This run uses the IHP SG13G2 PDK with a modified .lib file. The gates' delay, capacitance and power values were changed, so the results differ from those of the original IHP SG13G2. The other PDK files (.lef, .gds, wire RC) are unchanged.

===== src/rtl/display_pkg.sv =====
// Shared types and helpers for the multiplexed 7-segment display scanner.
package display_pkg;

    typedef enum logic [1:0] {
        StIdle  = 2'd0,
        StShow  = 2'd1,
        StBlank = 2'd2
    } scan_state_t;

    // Widest digit vector the polarity helper handles; callers truncate to their width.
    localparam int unsigned MaxDigits = 32;

    function automatic logic [MaxDigits-1:0] apply_polarity(
        input logic [MaxDigits-1:0] onehot,
        input logic                 active_low
    );
        return active_low ? ~onehot : onehot;
    endfunction

endpackage


===== src/rtl/digit_mask_search.sv =====
// Combinational descending search with wrap for the next enabled digit.
module digit_mask_search #(
    parameter int unsigned DIGITS = 4,
    parameter int unsigned IdxW   = 2
) (
    input  logic [IdxW-1:0]   start_i,
    input  logic [DIGITS-1:0] mask_i,
    input  logic              inclusive_i,
    output logic [IdxW-1:0]   next_o,
    output logic              found_o,
    output logic              wrapped_o
);

    int unsigned     off;
    int unsigned     cand;
    logic [IdxW-1:0] cand_idx;

    always_comb begin
        next_o    = start_i;
        found_o   = 1'b0;
        off       = 0;
        cand      = 0;
        cand_idx  = '0;
        // Exclusive searches visit start_i last, so a lone enabled digit finds itself.
        for (int unsigned k = 0; k < DIGITS; k++) begin
            off      = inclusive_i ? k : k + 1;
            cand     = (32'(start_i) >= off) ? 32'(start_i) - off
                                             : 32'(start_i) + DIGITS - off;
            cand_idx = cand[IdxW-1:0];
            if (!found_o && mask_i[cand_idx]) begin
                found_o = 1'b1;
                next_o  = cand_idx;
            end
        end
        wrapped_o = found_o && (inclusive_i ? (next_o > start_i) : (next_o >= start_i));
    end

endmodule


===== src/rtl/display_scanner.sv =====
// Scans a one-hot digit enable across DIGITS displays with dwell, blanking and masking,
// muxing the selected digit code onto a shared segment bus.
module display_scanner
    import display_pkg::*;
#(
    parameter int unsigned  DIGITS     = 4,
    parameter int unsigned  DATA_W     = 4,
    parameter int unsigned  DWELL      = 1000,
    parameter int unsigned  BLANK      = 16,
    parameter bit           ACTIVE_LOW = 1'b0,
    localparam int unsigned IdxW       = (DIGITS > 1) ? $clog2(DIGITS) : 1
) (
    input  logic                     clock_i,
    input  logic                     reset_i,
    input  logic                     enable_i,
    input  logic [DIGITS-1:0]        digit_mask_i,
    input  logic [DIGITS*DATA_W-1:0] digit_data_i,
    output logic [DIGITS-1:0]        displays_o,
    output logic [DATA_W-1:0]        segment_data_o,
    output logic [IdxW-1:0]          index_o,
    output logic                     frame_done_o
);

    localparam int unsigned     CntMax    = (DWELL > BLANK) ? DWELL : BLANK;
    localparam int unsigned     CntW      = $clog2(CntMax + 1);
    localparam logic [CntW-1:0] DwellLast = CntW'(DWELL - 1);
    localparam logic [CntW-1:0] BlankLast = CntW'((BLANK > 0) ? BLANK - 1 : 0);

    scan_state_t       state_q, state_d;
    logic [CntW-1:0]   cnt_q, cnt_d;
    logic              hunt_q, hunt_d;
    logic [IdxW-1:0]   index_q, index_d;
    logic [DIGITS-1:0] displays_q, displays_d;
    logic [DATA_W-1:0] segment_q, segment_d;
    logic              frame_q, frame_d;
    logic [DIGITS-1:0] onehot;

    logic [IdxW-1:0] search_next;
    logic            search_found;
    logic            search_wrapped;

    // Inclusive only when (re)starting from IDLE; every advance looks strictly below.
    digit_mask_search #(
        .DIGITS (DIGITS),
        .IdxW   (IdxW)
    ) u_search (
        .start_i     (index_q),
        .mask_i      (digit_mask_i),
        .inclusive_i (state_q == StIdle),
        .next_o      (search_next),
        .found_o     (search_found),
        .wrapped_o   (search_wrapped)
    );

    always_ff @(posedge clock_i) begin
        if (reset_i) begin
            state_q    <= StIdle;
            cnt_q      <= '0;
            hunt_q     <= 1'b0;
            index_q    <= IdxW'(DIGITS - 1);
            displays_q <= DIGITS'(apply_polarity('0, ACTIVE_LOW));
            segment_q  <= '0;
            frame_q    <= 1'b0;
        end else begin
            state_q    <= state_d;
            cnt_q      <= cnt_d;
            hunt_q     <= hunt_d;
            index_q    <= index_d;
            displays_q <= displays_d;
            segment_q  <= segment_d;
            frame_q    <= frame_d;
        end
    end

    always_comb begin
        state_d = state_q;
        cnt_d   = cnt_q + CntW'(1);
        hunt_d  = hunt_q;
        index_d = index_q;
        frame_d = 1'b0;
        if (!enable_i) begin
            state_d = StIdle;
            cnt_d   = '0;
            hunt_d  = 1'b0;
        end else begin
            unique case (state_q)
                StIdle: begin
                    cnt_d = '0;
                    if (search_found) begin
                        state_d = StShow;
                        index_d = search_next;
                    end
                end
                StShow: begin
                    if (cnt_q == DwellLast) begin
                        cnt_d = '0;
                        if (search_found) begin
                            index_d = search_next;
                            frame_d = search_wrapped;
                            state_d = (BLANK == 0) ? StShow : StBlank;
                        end else begin
                            state_d = StBlank;
                            hunt_d  = 1'b1;
                        end
                    end
                end
                StBlank: begin
                    if (hunt_q) begin
                        // Nothing enabled: stay dark and retry the search every cycle.
                        cnt_d = '0;
                        if (search_found) begin
                            index_d = search_next;
                            frame_d = search_wrapped;
                            state_d = StShow;
                            hunt_d  = 1'b0;
                        end
                    end else if (cnt_q == BlankLast) begin
                        cnt_d   = '0;
                        state_d = StShow;
                    end
                end
                default: begin
                    state_d = StIdle;
                    cnt_d   = '0;
                    hunt_d  = 1'b0;
                end
            endcase
        end
    end

    always_comb begin
        onehot = '0;
        if (state_d == StShow) begin
            onehot[index_d] = 1'b1;
        end
        displays_d = DIGITS'(apply_polarity(MaxDigits'(onehot), ACTIVE_LOW));
        segment_d  = digit_data_i[index_q * DATA_W +: DATA_W];
    end

    assign displays_o     = displays_q;
    assign segment_data_o = segment_q;
    assign index_o        = index_q;
    assign frame_done_o   = frame_q;

endmodule


===== config.mk =====
export PLATFORM = ihp-sg13g2
export DESIGN_NAME = display_scanner
export DESIGN_NICKNAME = d
export VERILOG_FILES = /design/src/rtl/display_pkg.sv /design/src/rtl/digit_mask_search.sv /design/src/rtl/display_scanner.sv
export SDC_FILE = /design/constraint.sdc
export NUM_CORES = 1
export LEC_CHECK = 0
export BUFFER_PORTS_ARGS = -buffer_cell sg13g2_buf_4
export CAP_MARGIN = 15
export CORE_UTILIZATION = 55
export DETAILED_ROUTE_END_ITERATION = 7
export GPL_ROUTABILITY_DRIVEN = 0
export LIB_FILES = /design/modified/sg13g2_stdcell_typ_1p20V_25C.lib
export PLACE_DENSITY = 0.78
export SLEW_MARGIN = 40
export SYNTH_ARGS = -nofsm -noshare
export SYNTH_HDL_FRONTEND = slang
export SYNTH_SLANG_ARGS = --single-unit

===== constraint.sdc =====
create_clock -name clock_i -period 5.4 [get_ports clock_i]
set_input_delay 0.27 -clock clock_i [delete_from_list [all_inputs] [get_ports clock_i]]
set_output_delay 0.27 -clock clock_i [all_outputs]
set_load 0.01 [all_outputs]

===== ihp-sg13g2_excerpts/config.mk =====
# From ihp-sg13g2/config.mk (excerpt)
# The design's config.mk overrides what is set with ?=.
export DONT_USE_CELLS += \
sg13g2_lgcp_1 \
sg13g2_sighold \
sg13g2_slgcp_1 \
sg13g2_dfrbp_2
export CORE_MARGIN ?= 17.5
export PLACE_DENSITY ?= 0.65
export MIN_ROUTING_LAYER    ?= Metal2
export MAX_ROUTING_LAYER    ?= Metal5

===== ihp-sg13g2_excerpts/tech.lef =====
# From ihp-sg13g2/lef/sg13g2_tech.lef (excerpt)
LAYER Metal1
  TYPE ROUTING ;
  DIRECTION HORIZONTAL ;
  PITCH 0.42 ;
  WIDTH 0.16 ;
END Metal1
LAYER Metal2
  TYPE ROUTING ;
  DIRECTION VERTICAL ;
  PITCH 0.48 ;
  WIDTH 0.20 ;
END Metal2
LAYER Metal3
  TYPE ROUTING ;
  DIRECTION HORIZONTAL ;
  PITCH 0.42 ;
  WIDTH 0.20 ;
END Metal3
LAYER Metal4
  TYPE ROUTING ;
  DIRECTION VERTICAL ;
  PITCH 0.48 ;
  WIDTH 0.20 ;
END Metal4
LAYER Metal5
  TYPE ROUTING ;
  DIRECTION HORIZONTAL ;
  PITCH 0.42 ;
  WIDTH 0.20 ;
END Metal5
# From ihp-sg13g2/lef/sg13g2_stdcell.lef (excerpt)
SITE CoreSite
  CLASS CORE ;
  SIZE 0.48 BY 3.78 ;
END CoreSite

===== ihp-sg13g2_excerpts/setRC.tcl =====
# From ihp-sg13g2/setRC.tcl (excerpt)
# Resistance in kohm and capacitance in pF, per um of wire. Final timing uses extracted values instead.
set_layer_rc -layer Metal2 -resistance 2.53519E-03 -capacitance 1.69121E-04
set_layer_rc -layer Metal3 -resistance 1.54329E-03 -capacitance 1.82832E-04
set_layer_rc -layer Metal4 -resistance 6.31424E-04 -capacitance 1.66454E-04
set_layer_rc -layer Metal5 -resistance 6.84051E-04 -capacitance 8.57431E-05
set_wire_rc -signal -resistance 2.07259E-03 -capacitance 1.73072E-04
set_wire_rc -clock -resistance 2.48603E-03 -capacitance 1.44812E-04

===== ihp-sg13g2_excerpts/modified/cells.lib =====
/* modified .lib: these are not the original PDK's values */
/* Excerpt of the modified library that the flow read. Cells: for some kinds of gate, the type with
   the most instances after synthesis of run 1. It also covers part of the worst setup path after
   layout of run 1. Delay tables are given for some arcs of that path, cut to the rows and columns
   near its slews and loads. Where several tables fit an arc's edges, the slowest sets its delay;
   tables that set no delay on this path are left out. The other tables are samples, cut to their
   first index points. Other cells, attributes and tables are omitted. */
/* /design/modified/sg13g2_stdcell_typ_1p20V_25C.lib (modified) */
library (sg13g2_stdcell_typ_1p20V_25C) {
  delay_model : table_lookup;
  capacitive_load_unit (1,pf);
  leakage_power_unit : "1pW";
  time_unit : "1ns";
  voltage_unit : "1V";
  nom_voltage : 1.2;
  power_lut_template (POWER_7x7ds1) {
    variable_1 : input_transition_time;
    variable_2 : total_output_net_capacitance;
  }
  lu_table_template (TIMING_DELAY_7x7ds1) {
    variable_1 : input_net_transition;
    variable_2 : total_output_net_capacitance;
  }
  power_lut_template (passive_POWER_7x1ds1) {
    variable_1 : input_transition_time;
  }
  cell (sg13g2_a21oi_1) {
    area : 9.072;
    cell_leakage_power : 111.043;
    pin (Y) {
      direction : "output";
      function : "!((A1*A2)+B1)";
      max_capacitance : 0.3;
    }
    pin (A1) {
      direction : "input";
      capacitance : 0.00256183;
    }
    pin (A2) {
      direction : "input";
      capacitance : 0.00259207;
    }
    pin (B1) {
      direction : "input";
      capacitance : 0.00244655;
    }
  }
  cell (sg13g2_a221oi_1) {
    area : 14.5152;
    pin (Y) {
      direction : "output";
      function : "!((A1*A2)+(B1*B2)+C1)";
      max_capacitance : 0.3;
      timing () {
        related_pin : "C1";
        timing_sense : negative_unate;
        timing_type : combinational;
        when : "(!A1 * !A2 * B1 * !B2)";
        cell_rise (TIMING_DELAY_7x7ds1) {
          index_1 ("0.174, 0.3294, 0.6408");
          index_2 ("0.001, 0.0234");
          values ( \
            "0.125686, 0.336084", \
            "0.157778, 0.406809", \
            "0.202265, 0.519304" \
          );
        }
      }
    }
    pin (A1) {
      direction : "input";
      capacitance : 0.00252157;
    }
    pin (A2) {
      direction : "input";
      capacitance : 0.0025521;
    }
    pin (B1) {
      direction : "input";
      capacitance : 0.00248585;
    }
    pin (B2) {
      direction : "input";
      capacitance : 0.0025675;
    }
    pin (C1) {
      direction : "input";
      capacitance : 0.00242752;
    }
  }
  cell (sg13g2_and2_1) {
    area : 9.072;
    cell_leakage_power : 115.592;
    pin (X) {
      direction : "output";
      function : "(A*B)";
      max_capacitance : 0.3;
      timing () {
        related_pin : "A";
        timing_sense : positive_unate;
        timing_type : combinational;
        cell_rise (TIMING_DELAY_7x7ds1) {
          index_1 ("0.0186, 0.0966, 0.174");
          index_2 ("0.001, 0.0234, 0.039");
          values ( \
            "0.0649715, 0.13238, 0.175209", \
            "0.0965175, 0.16488, 0.207635", \
            "0.117219, 0.186391, 0.229367" \
          );
        }
      }
    }
    pin (A) {
      direction : "input";
      capacitance : 0.00205947;
    }
    pin (B) {
      direction : "input";
      capacitance : 0.00205426;
    }
  }
  cell (sg13g2_buf_1) {
    area : 7.2576;
    pin (X) {
      direction : "output";
      function : "A";
      max_capacitance : 0.3;
      timing () {
        related_pin : "A";
        timing_sense : positive_unate;
        timing_type : combinational;
        cell_rise (TIMING_DELAY_7x7ds1) {
          index_1 ("0.0186, 0.0966, 0.174");
          index_2 ("0.0234, 0.039, 0.0648");
          values ( \
            "0.132612, 0.182725, 0.265442", \
            "0.171612, 0.221806, 0.304393", \
            "0.196396, 0.246494, 0.329221" \
          );
        }
      }
    }
    pin (A) {
      direction : "input";
      capacitance : 0.00156174;
    }
  }
  cell (sg13g2_buf_8) {
    area : 23.5872;
    cell_leakage_power : 602.64;
    pin (X) {
      direction : "output";
      function : "A";
      max_capacitance : 2.4;
    }
    pin (A) {
      direction : "input";
      capacitance : 0.00591039;
    }
  }
  cell (sg13g2_dfrbpq_1) {
    area : 48.9888;
    cell_leakage_power : 331.835;
    pin (Q) {
      direction : "output";
      function : "IQ";
      max_capacitance : 0.3;
      timing () {
        related_pin : "CLK";
        timing_sense : non_unate;
        timing_type : rising_edge;
        cell_rise (TIMING_DELAY_7x7ds1) {
          index_1 ("0.0186, 0.0966");
          index_2 ("0.001, 0.0234, 0.039, 0.0648");
          values ( \
            "0.217274, 0.307963, 0.368172, 0.468071", \
            "0.269497, 0.360986, 0.421356, 0.520758" \
          );
        }
      }
    }
    pin (CLK) {
      direction : "input";
      capacitance : 0.00202187;
      internal_power () {
        rise_power (passive_POWER_7x1ds1) {
          index_1 ("0.0186, 0.0966");
          values ( \
            "0.0154655, 0.0149247" \
          );
        }
      }
    }
    pin (D) {
      direction : "input";
      capacitance : 0.00103632;
    }
    pin (RESET_B) {
      direction : "input";
      capacitance : 0.00371326;
    }
    ff (IQ,IQN) {
      clear : "RESET_B'";
      clocked_on : "CLK";
      next_state : "D";
    }
  }
  cell (sg13g2_inv_1) {
    area : 5.4432;
    cell_leakage_power : 73.0837;
    pin (Y) {
      direction : "output";
      function : "!(A)";
      max_capacitance : 0.3;
      timing () {
        related_pin : "A";
        timing_sense : negative_unate;
        timing_type : combinational;
        cell_rise (TIMING_DELAY_7x7ds1) {
          index_1 ("0.0186, 0.0966, 0.174");
          index_2 ("0.001, 0.0234");
          values ( \
            "0.0187139, 0.0772562", \
            "0.0362484, 0.115915", \
            "0.045008, 0.146537" \
          );
        }
      }
    }
    pin (A) {
      direction : "input";
      capacitance : 0.00220794;
    }
  }
  cell (sg13g2_mux4_1) {
    area : 38.1024;
    cell_leakage_power : 344.082;
    pin (X) {
      direction : "output";
      function : "(A0*(!S0*!S1))+(A1*(S0*!S1))+(A2*(!S0*S1))+(A3*(S0*S1))";
      max_capacitance : 0.3;
      timing () {
        related_pin : "S0";
        timing_sense : negative_unate;
        timing_type : combinational;
        when : "(A2 * !A3 * S1)";
        cell_fall (TIMING_DELAY_7x7ds1) {
          index_1 ("0.0966, 0.174, 0.3294");
          index_2 ("0.001, 0.0234");
          values ( \
            "0.192231, 0.258489", \
            "0.212942, 0.279128", \
            "0.243415, 0.309445" \
          );
        }
      }
      internal_power () {
        related_pin : "S1";
        rise_power (POWER_7x7ds1) {
          index_1 ("0.0186, 0.0966");
          index_2 ("0.001, 0.0234");
          values ( \
            "0.00892376, 0.0092828", \
            "0.00927584, 0.00971072" \
          );
        }
      }
    }
    pin (A0) {
      direction : "input";
      capacitance : 0.00205898;
    }
    pin (A1) {
      direction : "input";
      capacitance : 0.00204221;
    }
    pin (A2) {
      direction : "input";
      capacitance : 0.00205798;
    }
    pin (A3) {
      direction : "input";
      capacitance : 0.00210368;
    }
    pin (S0) {
      direction : "input";
      capacitance : 0.0061041;
    }
    pin (S1) {
      direction : "input";
      capacitance : 0.00371336;
    }
  }
  cell (sg13g2_nand2_1) {
    area : 7.2576;
    cell_leakage_power : 91.8075;
    pin (Y) {
      direction : "output";
      function : "!(A*B)";
      max_capacitance : 0.3;
      timing () {
        related_pin : "A";
        timing_sense : negative_unate;
        timing_type : combinational;
        cell_rise (TIMING_DELAY_7x7ds1) {
          index_1 ("0.0186, 0.0966");
          index_2 ("0.001, 0.0234");
          values ( \
            "0.0313508, 0.119867", \
            "0.0603137, 0.178728" \
          );
        }
      }
    }
    pin (A) {
      direction : "input";
      capacitance : 0.00227988;
    }
    pin (B) {
      direction : "input";
      capacitance : 0.00235271;
    }
  }
  cell (sg13g2_nor2_1) {
    area : 7.2576;
    cell_leakage_power : 62.1926;
    pin (Y) {
      direction : "output";
      function : "!(A+B)";
      max_capacitance : 0.3;
      internal_power () {
        related_pin : "B";
        rise_power (POWER_7x7ds1) {
          index_1 ("0.0186, 0.0966");
          index_2 ("0.001, 0.0234, 0.039");
          values ( \
            "0.00309172, 0.00367, 0.00367347", \
            "0.00297626, 0.00331942, 0.00336858" \
          );
        }
      }
    }
    pin (A) {
      direction : "input";
      capacitance : 0.00279743;
    }
    pin (B) {
      direction : "input";
      capacitance : 0.00268554;
    }
  }
  cell (sg13g2_nor4_1) {
    area : 10.8864;
    pin (Y) {
      direction : "output";
      function : "!(A+B+C+D)";
      max_capacitance : 0.3;
      timing () {
        related_pin : "B";
        timing_sense : negative_unate;
        timing_type : combinational;
        cell_rise (TIMING_DELAY_7x7ds1) {
          index_1 ("0.0186, 0.0966, 0.174, 0.3294");
          index_2 ("0.001, 0.0234");
          values ( \
            "0.144265, 0.491161", \
            "0.176845, 0.525339", \
            "0.198633, 0.552644", \
            "0.229367, 0.604769" \
          );
        }
      }
    }
    pin (A) {
      direction : "input";
      capacitance : 0.00274781;
    }
    pin (B) {
      direction : "input";
      capacitance : 0.00276276;
    }
    pin (C) {
      direction : "input";
      capacitance : 0.00273454;
    }
    pin (D) {
      direction : "input";
      capacitance : 0.00260598;
    }
  }
  cell (sg13g2_o21ai_1) {
    area : 9.072;
    cell_leakage_power : 158.3;
    pin (Y) {
      direction : "output";
      function : "!((A1+A2)*B1)";
      max_capacitance : 0.3;
      timing () {
        related_pin : "B1";
        timing_sense : negative_unate;
        timing_type : combinational;
        when : "(!A1 * A2)";
        cell_fall (TIMING_DELAY_7x7ds1) {
          index_1 ("0.0966, 0.174, 0.3294");
          index_2 ("0.001, 0.0234");
          values ( \
            "0.0718462, 0.230867", \
            "0.0872991, 0.278121", \
            "0.10707, 0.350988" \
          );
        }
      }
    }
    pin (A1) {
      direction : "input";
      capacitance : 0.00330412;
    }
    pin (A2) {
      direction : "input";
      capacitance : 0.00327379;
    }
    pin (B1) {
      direction : "input";
      capacitance : 0.00314544;
    }
  }
  cell (sg13g2_or2_2) {
    area : 10.8864;
    cell_leakage_power : 220.236;
    pin (X) {
      direction : "output";
      function : "(A+B)";
      max_capacitance : 0.6;
      timing () {
        related_pin : "B";
        timing_sense : positive_unate;
        timing_type : combinational;
        cell_rise (TIMING_DELAY_7x7ds1) {
          index_1 ("0.0186, 0.0966, 0.174");
          index_2 ("0.001, 0.0468");
          values ( \
            "0.0827264, 0.176616", \
            "0.135028, 0.230236", \
            "0.169579, 0.26758" \
          );
        }
      }
    }
    pin (A) {
      direction : "input";
      capacitance : 0.00216136;
    }
    pin (B) {
      direction : "input";
      capacitance : 0.00200959;
    }
  }
  cell (sg13g2_tiehi) {
    area : 7.2576;
    cell_leakage_power : 57.4854;
    pin (L_HI) {
      direction : "output";
      function : "1";
    }
  }
  cell (sg13g2_xnor2_1) {
    area : 14.5152;
    cell_leakage_power : 169.447;
    pin (Y) {
      direction : "output";
      function : "!(A^B)";
      max_capacitance : 0.3;
      timing () {
        related_pin : "A";
        timing_sense : non_unate;
        timing_type : combinational;
        cell_rise (TIMING_DELAY_7x7ds1) {
          index_1 ("0.0186, 0.0966");
          index_2 ("0.001, 0.0234");
          values ( \
            "0.0538521, 0.184551", \
            "0.0811184, 0.216397" \
          );
        }
      }
    }
    pin (A) {
      direction : "input";
      capacitance : 0.00489096;
    }
    pin (B) {
      direction : "input";
      capacitance : 0.00442683;
    }
  }
}

# results with the modified .lib
# Yosys cells after proc, flatten, opt, wreduce, memory -nomap -nowiden
# Index checks and enable logic that the tools add are counted.
[totals] reg_bits=24 input_bits=23
[classes] add_sub_neg=10 magnitude_cmp=12 n_eq_ne=7 shifts=1 n_mux=51 n_bitwise=3 n_reduce_logical=12
[op_table] cell=">= comparator 2 x 32 -> 1 bit" count=3
[op_table] cell="2-to-1 mux 2 bit" count=18
[op_table] cell="2-to-1 mux 10 bit" count=3
[op_table] cell="one-hot mux 10 bit (2 select lines)" count=1
[op_table] cell="2-to-1 mux 1 bit" count=19
[op_table] cell="variable part select 16 x 5 -> 4 bit" count=1
[op_table] cell="subtractor 2 bit" count=8
[op_table] cell="< comparator 2 x 3 -> 1 bit (second input constant)" count=5
[op_table] cell="one-hot mux 2 bit (3 select lines)" count=2
[op_table] cell="adder 10 x 1 -> 10 bit (second input constant)" count=1
[op_table] cell="== test 10 bit (second input constant)" count=1
[op_table] cell="== test 10 x 4 -> 1 bit (second input constant)" count=1
[op_table] cell="binary-select mux 1 bit (select 2 bit)" count=4
[op_table] cell="logical AND 1 bit" count=5
[op_table] cell="== test 2 x 1 -> 1 bit (second input constant)" count=2
[op_table] cell="!= test 2 bit (second input constant)" count=2
[op_table] cell="OR reduction 2 bit" count=2
[op_table] cell=">= comparator 2 x 3 -> 1 bit" count=1
[op_table] cell="logical NOT 1 bit" count=3
[op_table] cell="2-to-1 mux 3 bit" count=1
[op_table] cell="inverter 1 bit" count=3
[op_table] cell="one-hot mux 1 bit (3 select lines)" count=1
[op_table] cell="AND reduction 3 bit" count=1
[op_table] cell="adder 2 x 1 -> 2 bit (second input constant)" count=1
[op_table] cell="other kinds (7)" count=7

# Longest topological paths before layout
# Gate-level depths: netlist of run 1.
[depth] depth_word=24 mapped_depth=10

# Hierarchy
# From an unflattened synthesis of run 1, not the netlist that was laid out.
[unflattened] hier_cells=238 hier_area_um2=3615.7
[modules_own_cells] module="display_scanner" n_inst=1 cells_each=129 area_per_inst_um2=2356.8
[modules_own_cells] module="digit_mask_search" n_inst=1 cells_each=109 area_per_inst_um2=1258.9

# Worst setup path after synthesis of run 1
# OpenSTA, ideal clock, no wires.
[synth_path] path_type="register to register" from="register index_q[0] (netlist: index_o[0])" to="register frame_q (netlist: frame_done_o)" setup_time_ns=0.203 arrival_ns=1.667 required_time_ns=5.197 path_slack_ns=3.530 stages_incl_launch_ff=10 n_path_buf=2 period_less_slack_ns=1.870 path_cell_list="dfrbpq_1 -> buf_8 -> buf_8 -> mux2_2 -> mux4_1 -> o21ai_1 -> o21ai_1 -> a221oi_1 -> nor4_1 -> nor4_1"
[synth_via] elab_chain_len=21
[synth_lines] element="from (decl)" line="display_scanner.sv:32" rtl="logic [IdxW-1:0] index_q, index_d;"
[synth_lines] element="from (signal assigned)" line="display_scanner.sv:60" rtl="index_q <= IdxW'(DIGITS - 1);"
[synth_lines] element="from (signal assigned)" line="display_scanner.sv:68" rtl="index_q <= index_d;"
[synth_lines] element="parallel branches: the longest is 18 deep, another holds >= comparator 2 x 32 -> 1 bit"
[synth_lines] element="2-to-1 mux 1 bit *" line="display_scanner.sv:97, display_scanner.sv:111"
[synth_lines] element="2-to-1 mux 1 bit (on tied branches)" line="display_scanner.sv:108, display_scanner.sv:95"
[synth_lines] element="one-hot mux 1 bit (2 select lines) *" line="display_scanner.sv:86" rtl="unique case (state_q)"
[synth_lines] element="to (signal assigned)" line="display_scanner.sv:71" rtl="frame_q <= frame_d;"
[synth_lines] element="to (decl)" line="display_scanner.sv:35" rtl="logic frame_q, frame_d;"
# Mark *: on every way between the ends. The select of a mux whose other input is x is not followed.
# A chain may end at the register's enable or synchronous reset.

# Worst setup path after layout of run 1
[layout_path] from="register state_q[0]" to="register frame_q (netlist: frame_done_o)"
[layout_via] elab_chain_len=22
[layout_lines] element="from (decl)" line="display_scanner.sv:29" rtl="scan_state_t state_q, state_d;"
[layout_lines] element="from (signal assigned)" line="display_scanner.sv:57" rtl="state_q <= StIdle;"
[layout_lines] element="from (signal assigned)" line="display_scanner.sv:65" rtl="state_q <= state_d;"
[layout_lines] element="logical NOT 2 bit" line="display_scanner.sv:49" rtl=".inclusive_i (state_q == StIdle),"
[layout_lines] element="2-to-1 mux 1 bit" line="digit_mask_search.sv:26" rtl="off = inclusive_i ? k : k + 1;"
[layout_lines] element=">= comparator 2 x 32 -> 1 bit, or another cell as far along" line="digit_mask_search.sv:27" rtl="cand = (32'(start_i) >= off) ? 32'(start_i) - off"
[layout_lines] element="2-to-1 mux 2 bit" line="digit_mask_search.sv:27"
[layout_lines] element="binary-select mux 1 bit (select 2 bit)" line="digit_mask_search.sv:30" rtl="if (!found_o && mask_i[cand_idx]) begin"
[layout_lines] element="2-to-1 mux 1 bit (not written as such)" line="digit_mask_search.sv:30"
[layout_lines] element="2-to-1 mux 1 bit" line="digit_mask_search.sv:30"
[layout_lines] element="logical NOT 1 bit" line="digit_mask_search.sv:30"
[layout_lines] element="[... 6 more ...]"
[layout_lines] element="logical AND 1 bit" line="digit_mask_search.sv:30"
[layout_lines] element="2-to-1 mux 2 bit" line="digit_mask_search.sv:30"
[layout_lines] element=">= comparator 2 bit / greater-than comparator 2 bit (equally long branches)" line="digit_mask_search.sv:35" rtl="wrapped_o = found_o && (inclusive_i ? (next_o > start_i) : (next_o >= start_i));"
[layout_lines] element="2-to-1 mux 1 bit" line="digit_mask_search.sv:35"
[layout_lines] element="logical AND 1 bit" line="digit_mask_search.sv:35"
[layout_lines] element="2-to-1 mux 1 bit" line="display_scanner.sv:97, display_scanner.sv:111"
[layout_lines] element="2-to-1 mux 1 bit (on tied branches)" line="display_scanner.sv:108, display_scanner.sv:95"
[layout_lines] element="one-hot mux 1 bit (2 select lines) *" line="display_scanner.sv:86"
# Mark *: on every way between the ends. The rest lies on a longest branch, timed or not. The select of a mux whose other input is x is not followed.

# Cells and area after synthesis of run 1, for the excerpt's cell types
[synth_cell_usage] cell="dfrbpq_1" count=24 total_area_um2=1175.7
[synth_cell_usage] cell="nor2_1" count=24 total_area_um2=174.2
[synth_cell_usage] cell="o21ai_1" count=18 total_area_um2=163.3
[synth_cell_usage] cell="nand2_1" count=14 total_area_um2=101.6
[synth_cell_usage] cell="inv_1" count=12 total_area_um2=65.3
[synth_cell_usage] cell="a21oi_1" count=9 total_area_um2=81.6
[synth_cell_usage] cell="nor4_1" count=8 total_area_um2=87.1
[synth_cell_usage] cell="and2_1" count=8 total_area_um2=72.6
[synth_cell_usage] cell="buf_8" count=7 total_area_um2=165.1
[synth_cell_usage] cell="mux4_1" count=6 total_area_um2=228.6
[synth_cell_usage] cell="buf_1" count=6 total_area_um2=43.5
[synth_cell_usage] cell="a221oi_1" count=5 total_area_um2=72.6
[synth_cell_usage] cell="xnor2_1" count=5 total_area_um2=72.6
[synth_cell_usage] cell="or2_2" count=3 total_area_um2=32.7
[synth_cell_usage] cell="tiehi" count=1 total_area_um2=7.3
[synth_cell_usage] cell="types not in the excerpt (22)" count=78 total_area_um2=932.5
[synth_cell_usage] cell="all cells" count=228 total_area_um2=3476.2

# Slew, load and delay along the final worst setup path of run 1
# Loads are pin plus wire capacitance. Wire resistance can move a delay away from a plain table lookup.
[layout_launch] path_type="register to register" launch_clock_arrival_ns=0.2122
[layout_path_arcs] cell="dfrbpq_1" pins="CLK->Q" edge_in_out="rise->rise" input_wire_delay_ns=0.0000 input_transition_ns=0.0447 output_load_pF=0.0247 cell_delay_ns=0.3305
[layout_path_arcs] cell="buf_1" pins="A->X" edge_in_out="rise->rise" input_wire_delay_ns=0.0001 input_transition_ns=0.1473 output_load_pF=0.0273 cell_delay_ns=0.2003
[layout_path_arcs] cell="or2_2" pins="B->X" edge_in_out="rise->rise" input_wire_delay_ns=0.0002 input_transition_ns=0.1356 output_load_pF=0.0300 cell_delay_ns=0.2134
[layout_path_arcs] cell="buf_1" pins="A->X" edge_in_out="rise->rise" input_wire_delay_ns=0.0004 input_transition_ns=0.0972 output_load_pF=0.0299 cell_delay_ns=0.1925
[layout_path_arcs] cell="mux4_1" pins="S0->X" edge_in_out="rise->fall" input_wire_delay_ns=0.0002 input_transition_ns=0.1468 output_load_pF=0.0081 cell_delay_ns=0.2266
[layout_path_arcs] cell="o21ai_1" pins="B1->Y" edge_in_out="fall->rise" input_wire_delay_ns=0.0001 input_transition_ns=0.0436 output_load_pF=0.0182 cell_delay_ns=0.1375
[layout_path_arcs] cell="o21ai_1" pins="B1->Y" edge_in_out="rise->fall" input_wire_delay_ns=0.0002 input_transition_ns=0.3028 output_load_pF=0.0195 cell_delay_ns=0.2977
[layout_path_arcs] cell="a221oi_1" pins="C1->Y" edge_in_out="fall->rise" input_wire_delay_ns=0.0001 input_transition_ns=0.2543 output_load_pF=0.0181 cell_delay_ns=0.3176
[layout_path_arcs] cell="nor4_1" pins="B->Y" edge_in_out="rise->fall" input_wire_delay_ns=0.0002 input_transition_ns=0.3238 output_load_pF=0.0047 cell_delay_ns=0.1654
[layout_path_arcs] cell="nor4_1" pins="B->Y" edge_in_out="fall->rise" input_wire_delay_ns=0.0001 input_transition_ns=0.1131 output_load_pF=0.0021 cell_delay_ns=0.1993
[layout_capture] arrival_ns=2.4945 required_time_ns=5.4051 path_slack_ns=2.9106

# results with the modified .lib
==> flow_metrics.py, run 1 <==
metrics = {
    "run_status": {
        "status": "complete, no violations",
    },
    "timing": {
        "drv_fanout": 0,
        "fin_tns_setup_ns": 0,
        "finalWorstSetupSlack_ns": 2.911,
        "maxClockFrequency_mhz": 401.7,
        "finalCritPeriodShare": 0.4610,
        "maxSlewViolCount": 0,
        "worst_pin_slew_ns": 0.3735,
        "fin_skew_ns": 0.003408,
        "hold_viol": 0,
        "rsz0062_at_grt": "false",
        "relSlewSlack": 0.8510,
        "period_needed_ns": 2.489,
        "finalSetupViolations": 0,
    },
    "logic_synthesis": {
        "yosys_warnings": 1,
        "synth_comb_area_leader": "simple AND/OR/NAND/NOR gates",
        "synthCells": 228,
        "ys_types": 37,
        "netlist_area_um2": 3476,
        "syn_area_per_cell_um2": 15.25,
        "muxShareOfSynthArea": 0.1148,
        "synth_seq_area_share": 0.3382,
        "synth-seq-cells": 24,
        "synth_compound_area_frac": 0.1257,
        "synthSimpleGateAreaFrac": 0.2939,
        "synth_xor_area_frac": 0.03340,
    },
    "pwr": {
        "p_leak_nw": 135.5,
        "irDropWorstVdd_mv": 0.9141,
        "power.density_nw_per_um2": 131.8,
    },
    "layout": {
        "final_common_cell": "buf_4",
        "drive_above_1_share": 0.1853,
        "most-common-layout-cells": "38 x buf_4, 24 x nor2_1, 24 x dfrbpq_1, 24 x tiehi, 18 x o21ai_1",
        "synthToLayoutAreaGrowth_pct": 16.28,
        "multi_input_area_um2": 1974,
        "fillerInstances": 301,
        "final_util": 0.6752,
        "antenna_cells": 0,
        "fin_nets": 311,
        "stdcell_area_um2": 4042,
        "final_cells": 286,
        "seq_area_um2": 1176,
    },
    "detailed_routing": {
        "drtAntennaViolNets": 0,
        "vias": 1731,
        "via_per_inst": 6.052,
        "first_pass_iters": 4,
        "drtIter0Drc": 61,
        "totalWireLength_um": 6542,
        "drc": 0,
        "wire_per_inst_um": 22.87,
    },
    "grt": {
        "antenna_found_initial": 0,
        "overflow": 0,
        "grt_pass1_vias": 1656,
        "track_usage": 0.07025,
        "grt_pass1_wl_um": 10100,
        "grt_start_max_net_pins": 9,
    },
    "setup_path": {
        "crit_required_ns": 5.41,
        "worstSetupEndpointType": "register",
        "critPathMaxStageDelay_ns": 0.33,
        "path_cells": "buf_1, or2_2, buf_1, mux4_1, o21ai_1, o21ai_1, a221oi_1, nor4_1, nor4_1",
        "critPathMaxFanout": 8,
        "path_class": "reg2reg",
        "setup.worst_path.start_class": "register",
        "cp_slowest_cell": "dfrbpq_1",
        "cp_data_arrival_time_ns": 2.49,
    },
    "floorplan": {
        "rows": 20,
        "die_height_um": 114.5,
        "ios": 34,
        "die_w_um": 114.5,
        "nWellTaps": 0,
        "core-area_um2": 5988,
        "initial_core_util": 0.5806,
        "die_area_um2": 13110,
    },
    "placement": {
        "placedCellCount": 281,
        "dp_hpwl_um": 5411,
        "io_buffers": 33,
        "place_ws_ns": 2.980,
        "placed_area_um2": 3970,
    },
    "clocking": {
        "cts_tree": "built",
        "cts_root_buf": "buf_4",
        "ctsHoldBuffers": 0,
        "postCtsSetupBuffers": 0,
        "clock_path_buffers": 2,
        "cts_resized": 0,
        "clk_latency_ns": 0.21,
        "cts_buffers": 5,
        "path_clk_slew_ns": 0.04,
        "cts_max_level": 2,
        "cts_sinks": 24,
    },
    "run": {
        "cap_violations": 0,
    },
    "worst_hold_path": {
        "hold_class": "in2reg",
    },
}
stage by stage:
stage | hold slack, ns | power, mW
2_1_floorplan | 0.3707 | 0.4445
3_3_place_gp | 0.4028 | 0.4687
3_5_place_dp | 0.4107 | 0.4702
4_1_cts | 0.3185 | 0.5331
5_1_grt | 0.3273 | 0.5506
6_report | 0.3210 | 0.5327
cells by family (layout without fill, tap and decap cells):
kind of cell	Yosys count	after routing
and+or+nand+nor	109	109
other	1	24
buffers and inverters	29	64
AOI/OAI and AO/OA	42	42
DFF	24	24
xor gates and xnor gates	8	8
muxes	15	15
worst paths after layout:
| kind | start | end | slack, ns | cells after the start |
|---|---|---|---|---|
| worst min-delay path | enable_i | state_q[1]$_SDFF_PP0_ | 0.32 | 3 |
| worst max register to register | state_q[0]$_SDFF_PP0_ | frame_done_o$_SDFF_PP0_ | 2.91 | 9 |
| worst max-delay path | state_q[0]$_SDFF_PP0_ | frame_done_o$_SDFF_PP0_ | 2.91 | 9 |
| worst min register to register | cnt_q[0]$_SDFF_PP0_ | cnt_q[0]$_SDFF_PP0_ | 0.43 | 1 |
cells in the mapped netlist, drive strengths merged:
library cell	instances	area, µm²
inv	13	72.58
dfrbpq	24	1176
or3	4	54.43
buf	16	246.8
nor4	8	87.09
nor2	25	185.1
nand2b	8	72.58
nand3b	2	25.40
xnor2	5	72.58
mux4	6	228.6
a21o	6	76.20
or2	6	59.88
tiehi	1	7.258
a21oi	9	81.65
mux2	9	170.6
and4	5	74.39
o21ai	18	163.3
a221oi	5	72.58
nor3	14	141.5
nor2b	3	30.84
nand4	4	43.55
a22oi	4	43.39
xor2	3	43.55
nand2	14	101.6
and2	8	72.58
nand3	8	72.58
registers in the layout, indices dropped and copies added, names as in the netlist:
| signal | cells |
|---|---|
| cnt_q | 10 |
| displays_o | 4 |
| frame_done_o | 1 |
| hunt_q | 1 |
| index_o | 2 |
| segment_data_o | 4 |
| state_q | 2 |
final cells by class:
| cell class | instances | share of cell area |
|---|---|---|
| clock buffers | 5 | 0.01795 |
| inverters | 13 | 0.01795 |
| multi-input cells | 174 | 0.4883 |
| flip-flops and latches | 24 | 0.2908 |
| tie cells | 24 | 0.04309 |
| repair buffers | 46 | 0.1418 |
report_power, final:
group	total [mW]	switching, mW	internal (mW)
Clock	0.0653	0.0306	0.0346
Combinational	0.117	0.0526	0.0643
Sequential	0.350	0.00311	0.347
Total	0.533	0.0864	0.446
routing by layer:
metal   GRT usage  routed length (µm)  up-vias
Metal1          -                   -      927
Metal2     0.1808                3433      758
Metal3     0.1087                2912       46
Metal4          0                 197        0
Metal5          0                   0        -
critical path: cells and delay by family, from the launching register on:
family / cells / cell delay (ns)
AO/OA/AOI/OAI: 3 / 0.76
buffers and inverters: 2 / 0.39
AND/OR/NAND/NOR: 3 / 0.58
multiplexers: 1 / 0.23
flip-flops: 1 / 0.33
(Power assumes the default switching activity.)
==> inputs of run 2 (changes only) <==
ABC_AREA = 1   (was default)
PLACE_DENSITY = 0.8   (was 0.78)
clock period = 2.4 ns   (was 5.4 ns; I/O delays follow)
# results with the modified .lib
==> flow_metrics.py, run 2 <==
metrics = {
    "run_status": {
        "status": "complete, no violations",
    },
    "floorplan": {
        "ios": 34,
        "rows": 18,
        "die_w_um": 108.1,
        "die_height_um": 108.1,
        "nWellTaps": 0,
        "die_area_um2": 11690,
        "initial_core_util": 0.5964,
        "core-area_um2": 4932,
    },
    "logic_synthesis": {
        "yosysMostFrequentCell": "inv_1",
        "synthCells": 227,
        "syn_area_per_cell_um2": 12.96,
        "ys.flop_type": "dfrbpq_1",
        "ys_top_cells_by_area": "dfrbpq_1 40%, nand2_1 7.6%, nor2_1 7.4%, a21oi_1 7.1%, inv_1 6.3%",
        "synth-seq-cells": 24,
        "yosys_warnings": 1,
        "synth_top_cell_by_area": "dfrbpq_1",
        "synth_seq_area_share": 0.3998,
        "ys_types": 28,
        "synth_common_cells": "34 x inv_1, 31 x nand2_1, 30 x nor2_1",
        "synth_top_area_frac": 0.3998,
        "netlist_area_um2": 2941,
    },
    "layout": {
        "most-common-layout-cells": "38 x buf_4, 34 x inv_1, 31 x nand2_1",
        "top_register": "cnt_q",
        "drive_above_1_share": 0.2138,
        "fillerInstances": 255,
        "final_common_cell": "buf_4",
        "multi_input_area_um2": 1479,
        "largest_register_ffs": 10,
        "synthToLayoutAreaGrowth_pct": 23.87,
        "fin_nets": 315,
        "seq_area_um2": 1178,
        "antenna_cells": 0,
    },
    "timing": {
        "relSlewSlack": 0.8856,
        "maxSlewViolCount": 0,
        "fin_tns_setup_ns": 0,
        "period_needed_ns": 2.209,
        "maxClockFrequency_mhz": 452.7,
        "worst_pin_slew_ns": 0.2867,
        "hold_viol": 0,
        "drv_fanout": 0,
        "rsz0062_at_grt": "false",
        "fin_skew_ns": 0.005359,
        "finalSetupViolations": 0,
        "finalWorstSetupSlack_ns": 0.1908,
        "finalCritPeriodShare": 0.9205,
    },
    "grt": {
        "overflow": 0,
        "grt_pass1_vias": 1544,
        "antenna_found_initial": 0,
        "track_usage": 0.06346,
        "grt_start_max_net_pins": 9,
        "grt_pass1_wl_um": 8647,
    },
    "detailed_routing": {
        "drtAntennaViolNets": 0,
        "vias": 1513,
        "drc": 0,
        "wl_metal4_um": 94,
        "via_per_inst": 5.217,
        "first_pass_iters": 4,
        "drtIter0Drc": 166,
        "wire_per_inst_um": 17.66,
        "totalWireLength_um": 5121,
        "metal2Wirelength_um": 2822,
        "wl_metal3_um": 2204,
    },
    "setup_path": {
        "critPathMaxStageDelay_ns": 0.30,
        "cp_slowest_cell": "dfrbpq_1",
        "path_cells": "nor2_2, xnor2_1, nand2_1, nand2_1, mux2_2, nand3_1, a21oi_1, nand2_1, nand2_2, nand2_2, nand2_2, nand2_2, a21oi_2, and2_1",
        "cp_data_arrival_time_ns": 2.25,
        "path_depth": 14,
        "worst_path_most_repeated_cell": "nand2_2",
        "path_class": "reg2reg",
        "crit_required_ns": 2.45,
        "setup.worst_path.start_class": "register",
        "reg2reg_depth": 14,
        "critPathMaxFanout": 6,
        "worstSetupEndpointType": "register",
        "cp_num_buf_inv": 0,
        "cp_top_family": "simple AND/OR/NAND/NOR gates",
    },
    "pwr": {
        "swShare": 0.1974,
        "p_leak_nw": 90.40,
        "p_sw_mw": 0.2585,
        "combPwrFrac": 0.269,
        "p_int_mw": 1.051,
        "seqPwrFrac": 0.619,
        "power.total_mw": 1.310,
        "power.share.clock": 0.112,
        "power.density_nw_per_um2": 359.5,
        "irDropWorstVdd_mv": 2.368,
    },
    "worst_hold_path": {
        "whs_path_depth": 2,
        "hold_class": "in2reg",
    },
    "placement": {
        "io_buffers": 33,
        "dp_hpwl_um": 4236,
        "place_ws_ns": 0.1983,
    },
    "clocking": {
        "cts_max_level": 2,
        "cts_root_buf": "buf_4",
        "cts_tree": "built",
        "clock_path_buffers": 2,
        "cts_buffers": 5,
        "cts_sinks": 24,
        "path_clk_slew_ns": 0.05,
        "clk_latency_ns": 0.21,
        "ctsHoldBuffers": 0,
    },
    "run": {
        "cap_violations": 0,
    },
}
[run 2: area by class of cell]
class | instances | share of cell area
tie | 24 | 0.04781
clock buffer | 5 | 0.01992
timing repair buffer | 39 | 0.1434
multi-input combinational | 160 | 0.4059
sequential | 24 | 0.3232
inverter | 38 | 0.05976
[run 2: per-stage QoR]
| step | hold slack (ns) | utilization | std cells | area (µm²) |
|---|---|---|---|---|
| floorplan | 0.1882 | - | 250 | 3108 |
| global placement | 0.3062 | 0.7237 | 285 | 3569 |
| detailed placement | 0.3084 | 0.7237 | 285 | 3569 |
| CTS | 0.07678 | 0.7384 | 290 | 3642 |
| global route | 0.06678 | 0.7388 | 290 | 3643 |
| finish | 0.07966 | 0.7388 | 290 | 3643 |
[run 2: power groups by stage]
stage / clock [mW] / sequential, mW / combinational [mW]
2_1_floorplan: 0 / 0.821 / 0.258
3_3_place_gp: 0 / 0.820 / 0.345
3_5_place_dp: 0 / 0.821 / 0.349
4_1_cts: 0.154 / 0.810 / 0.351
5_1_grt: 0.167 / 0.812 / 0.391
6_report: 0.146 / 0.811 / 0.352
[run 2: cells by family after synthesis]
kind of cell / Yosys count / share of synthesized area
and+or+nand+nor: 112 / 0.3214
buffers and inverters: 42 / 0.09500
AOI/OAI and AO/OA: 39 / 0.1314
DFF: 24 / 0.3998
xor gates and xnor gates: 6 / 0.02961
muxes: 3 / 0.02036
other: 1 / 0.002468
[run 2: final timing paths]
path                         start                      endpoint  slack [ns]
max          state_q[1]$_SDFF_PP0_      displays_o[1]$_SDFF_PP0_        0.19
min                        reset_i  segment_data_o[0]$_SDFF_PP0_        0.08
max reg2reg  state_q[1]$_SDFF_PP0_      displays_o[1]$_SDFF_PP0_        0.19
min reg2reg    cnt_q[7]$_SDFF_PP0_           cnt_q[7]$_SDFF_PP0_        0.40
[run 2: layer usage]
metal,vias to the layer above,part of all wire,GRT usage
Metal3,18,0.43,0.09641
Metal4,0,0.018,0
Metal2,650,0.55,0.1667
Metal1,845,-,-
Metal5,-,0,0
[run 2: what timing repair did]
action                                  in CTS  in global routing
setup buffers                                0                  0
endpoints found under the setup margin       0                  4
gates resized for setup                      0                  1
==> inputs of run 3 (changes only) <==
HOLD_SLACK_MARGIN = 0.08   (was default)
# results with the modified .lib
==> flow_metrics.py, run 3 (same netlist as run 2, synthesis figures left out) <==
metrics = {
    "run_status": {
        "status": "complete, no violations",
    },
    "clocking": {
        "cts_root_buf": "buf_4",
        "clk_latency_ns": 0.21,
        "path_clk_slew_ns": 0.05,
        "cts_tree": "built",
        "cts_sinks": 24,
        "cts_max_level": 2,
        "postCtsSetupBuffers": 0,
        "clock_path_buffers": 2,
        "cts_buffers": 5,
    },
    "grt": {
        "track_usage": 0.06364,
        "grt_start_max_net_pins": 9,
        "metal2_usage": 0.1667,
        "antenna_found_initial": 0,
        "grt_pass1_vias": 1551,
        "overflow": 0,
        "grt_pass1_wl_um": 8668,
        "busiest_layer": "Metal2",
        "use_metal4": 0,
        "use_metal3": 0.09701,
    },
    "pwr": {
        "swShare": 0.1973,
        "combPwrFrac": 0.270,
        "power.total_mw": 1.311,
        "p_leak_nw": 89.96,
        "p_int_mw": 1.052,
        "power.share.clock": 0.112,
        "power.density_nw_per_um2": 358.2,
        "p_sw_mw": 0.2586,
        "seqPwrFrac": 0.619,
        "irDropWorstVdd_mv": 2.368,
    },
    "detailed_routing": {
        "drtAntennaViolNets": 0,
        "vias": 1508,
        "drc": 0,
        "wire_per_inst_um": 17.62,
        "totalWireLength_um": 5128,
        "first_pass_iters": 4,
        "drtIter0Drc": 134,
        "via_per_inst": 5.182,
    },
    "timing": {
        "maxClockFrequency_mhz": 452.5,
        "holdWs_ns": 0.1814,
        "fin_tns_setup_ns": 0,
        "finalWorstSetupSlack_ns": 0.1901,
        "fin_skew_ns": 0.005359,
        "rsz0062_at_grt": "false",
        "finalCritPeriodShare": 0.9208,
        "hold_viol": 0,
        "period_needed_ns": 2.210,
        "maxSlewViolCount": 0,
        "worst_pin_slew_ns": 0.2867,
        "drv_fanout": 0,
        "finalSetupViolations": 0,
        "relSlewSlack": 0.8856,
    },
    "setup_path": {
        "cp_data_arrival_time_ns": 2.25,
        "setup.worst_path.start_class": "register",
        "cp_num_buf_inv": 0,
        "critPathMaxFanout": 6,
        "worst_path_most_repeated_cell": "nand2_2",
        "path_cells": "nor2_2, xnor2_1, nand2_1, nand2_1, mux2_2, nand3_1, a21oi_1, nand2_1, nand2_2, nand2_2, nand2_2, nand2_2, a21oi_2, and2_1",
        "cp_slowest_cell": "dfrbpq_1",
        "crit_required_ns": 2.45,
        "regToRegSetupSlack_ns": 0.19,
        "critPathMaxStageDelay_ns": 0.30,
        "worstSetupEndpointType": "register",
        "cp_top_family": "simple AND/OR/NAND/NOR gates",
        "path_class": "reg2reg",
    },
    "placement": {
        "io_buffers": 33,
        "dp_hpwl_um": 4236,
        "place_ws_ns": 0.1983,
    },
    "floorplan": {
        "die_area_um2": 11690,
        "ios": 34,
        "initial_core_util": 0.5964,
        "rows": 18,
        "core-area_um2": 4932,
        "nWellTaps": 0,
        "die_height_um": 108.1,
        "die_w_um": 108.1,
    },
    "layout": {
        "top_register": "cnt_q",
        "fillerInstances": 253,
        "synthToLayoutAreaGrowth_pct": 24.43,
        "final_util": 0.7421,
        "antenna_cells": 0,
        "seq_area_um2": 1178,
        "most-common-layout-cells": "38 x buf_4, 34 x inv_1, 31 x nand2_1",
        "largest_register_ffs": 10,
        "final_common_cell": "buf_4",
        "drive_above_1_share": 0.2131,
        "fin_nets": 316,
        "multi_input_area_um2": 1479,
    },
    "worst_hold_path": {
        "hold_class": "in2reg",
    },
    "run": {
        "cap_violations": 0,
    },
}
==> run 3: cell types whose count changed in the layout (fill, tap and decap cells not counted) <==
cell / delta
dlygate4sd3_1: +1
==> run 3: tightest hold or removal path: stages <==
cell and delay, ns:
buf_4 0.06, o21ai_1 0.11, a21oi_1 0.06
==> run 3: what timing repair did <==
action / CTS / global route
endpoints found under the setup margin: 0 / 4
hold buffers: 1 / 0
endpoints found under the hold margin: 4 / 0
resized for setup: 0 / 1
==> run 3: path summary, 6_finish.rpt <==
| check | start | depth (start not counted) | end |
|---|---|---|---|
| min reg2reg | cnt_q[7]$_SDFF_PP0_ | 2 | cnt_q[7]$_SDFF_PP0_ |
| min | digit_data_i[12] | 3 | segment_data_o[0]$_SDFF_PP0_ |
| max | state_q[1]$_SDFF_PP0_ | 14 | displays_o[1]$_SDFF_PP0_ |
| max reg2reg | state_q[1]$_SDFF_PP0_ | 14 | displays_o[1]$_SDFF_PP0_ |
==> run 3: per-layer routing <==
| metal | vias to the layer above | wire length [µm] |
|---|---|---|
| Metal5 | - | 0 |
| Metal2 | 645 | 2828 |
| Metal3 | 16 | 2211 |
| Metal4 | 0 | 88 |
| Metal1 | 847 | - |
==> run 3: metrics by stage <==
step           instances  cell area, µm²
2_1_floorplan        250            3108
3_3_place_gp         285            3569
3_5_place_dp         285            3569
4_1_cts              291            3658
5_1_grt              291            3660
6_report             291            3660
==> run 3: area by class of cell <==
cell class,count,share of cell area
Inverter,38,0.05949
Timing Repair Buffer,40,0.1472
Multi-Input combinational cell,160,0.4041
Tie cell,24,0.04760
Clock buffer,5,0.01983
Sequential cell,24,0.3218
==> run 3: power by group through the flow <==
stage	clock (mW)	sequential (mW)	combinational, mW
after floorplan	0	0.821	0.258
after global placement	0	0.820	0.345
after detailed placement	0	0.821	0.349
after CTS	0.154	0.810	0.352
after global routing	0.167	0.812	0.392
final	0.146	0.811	0.353
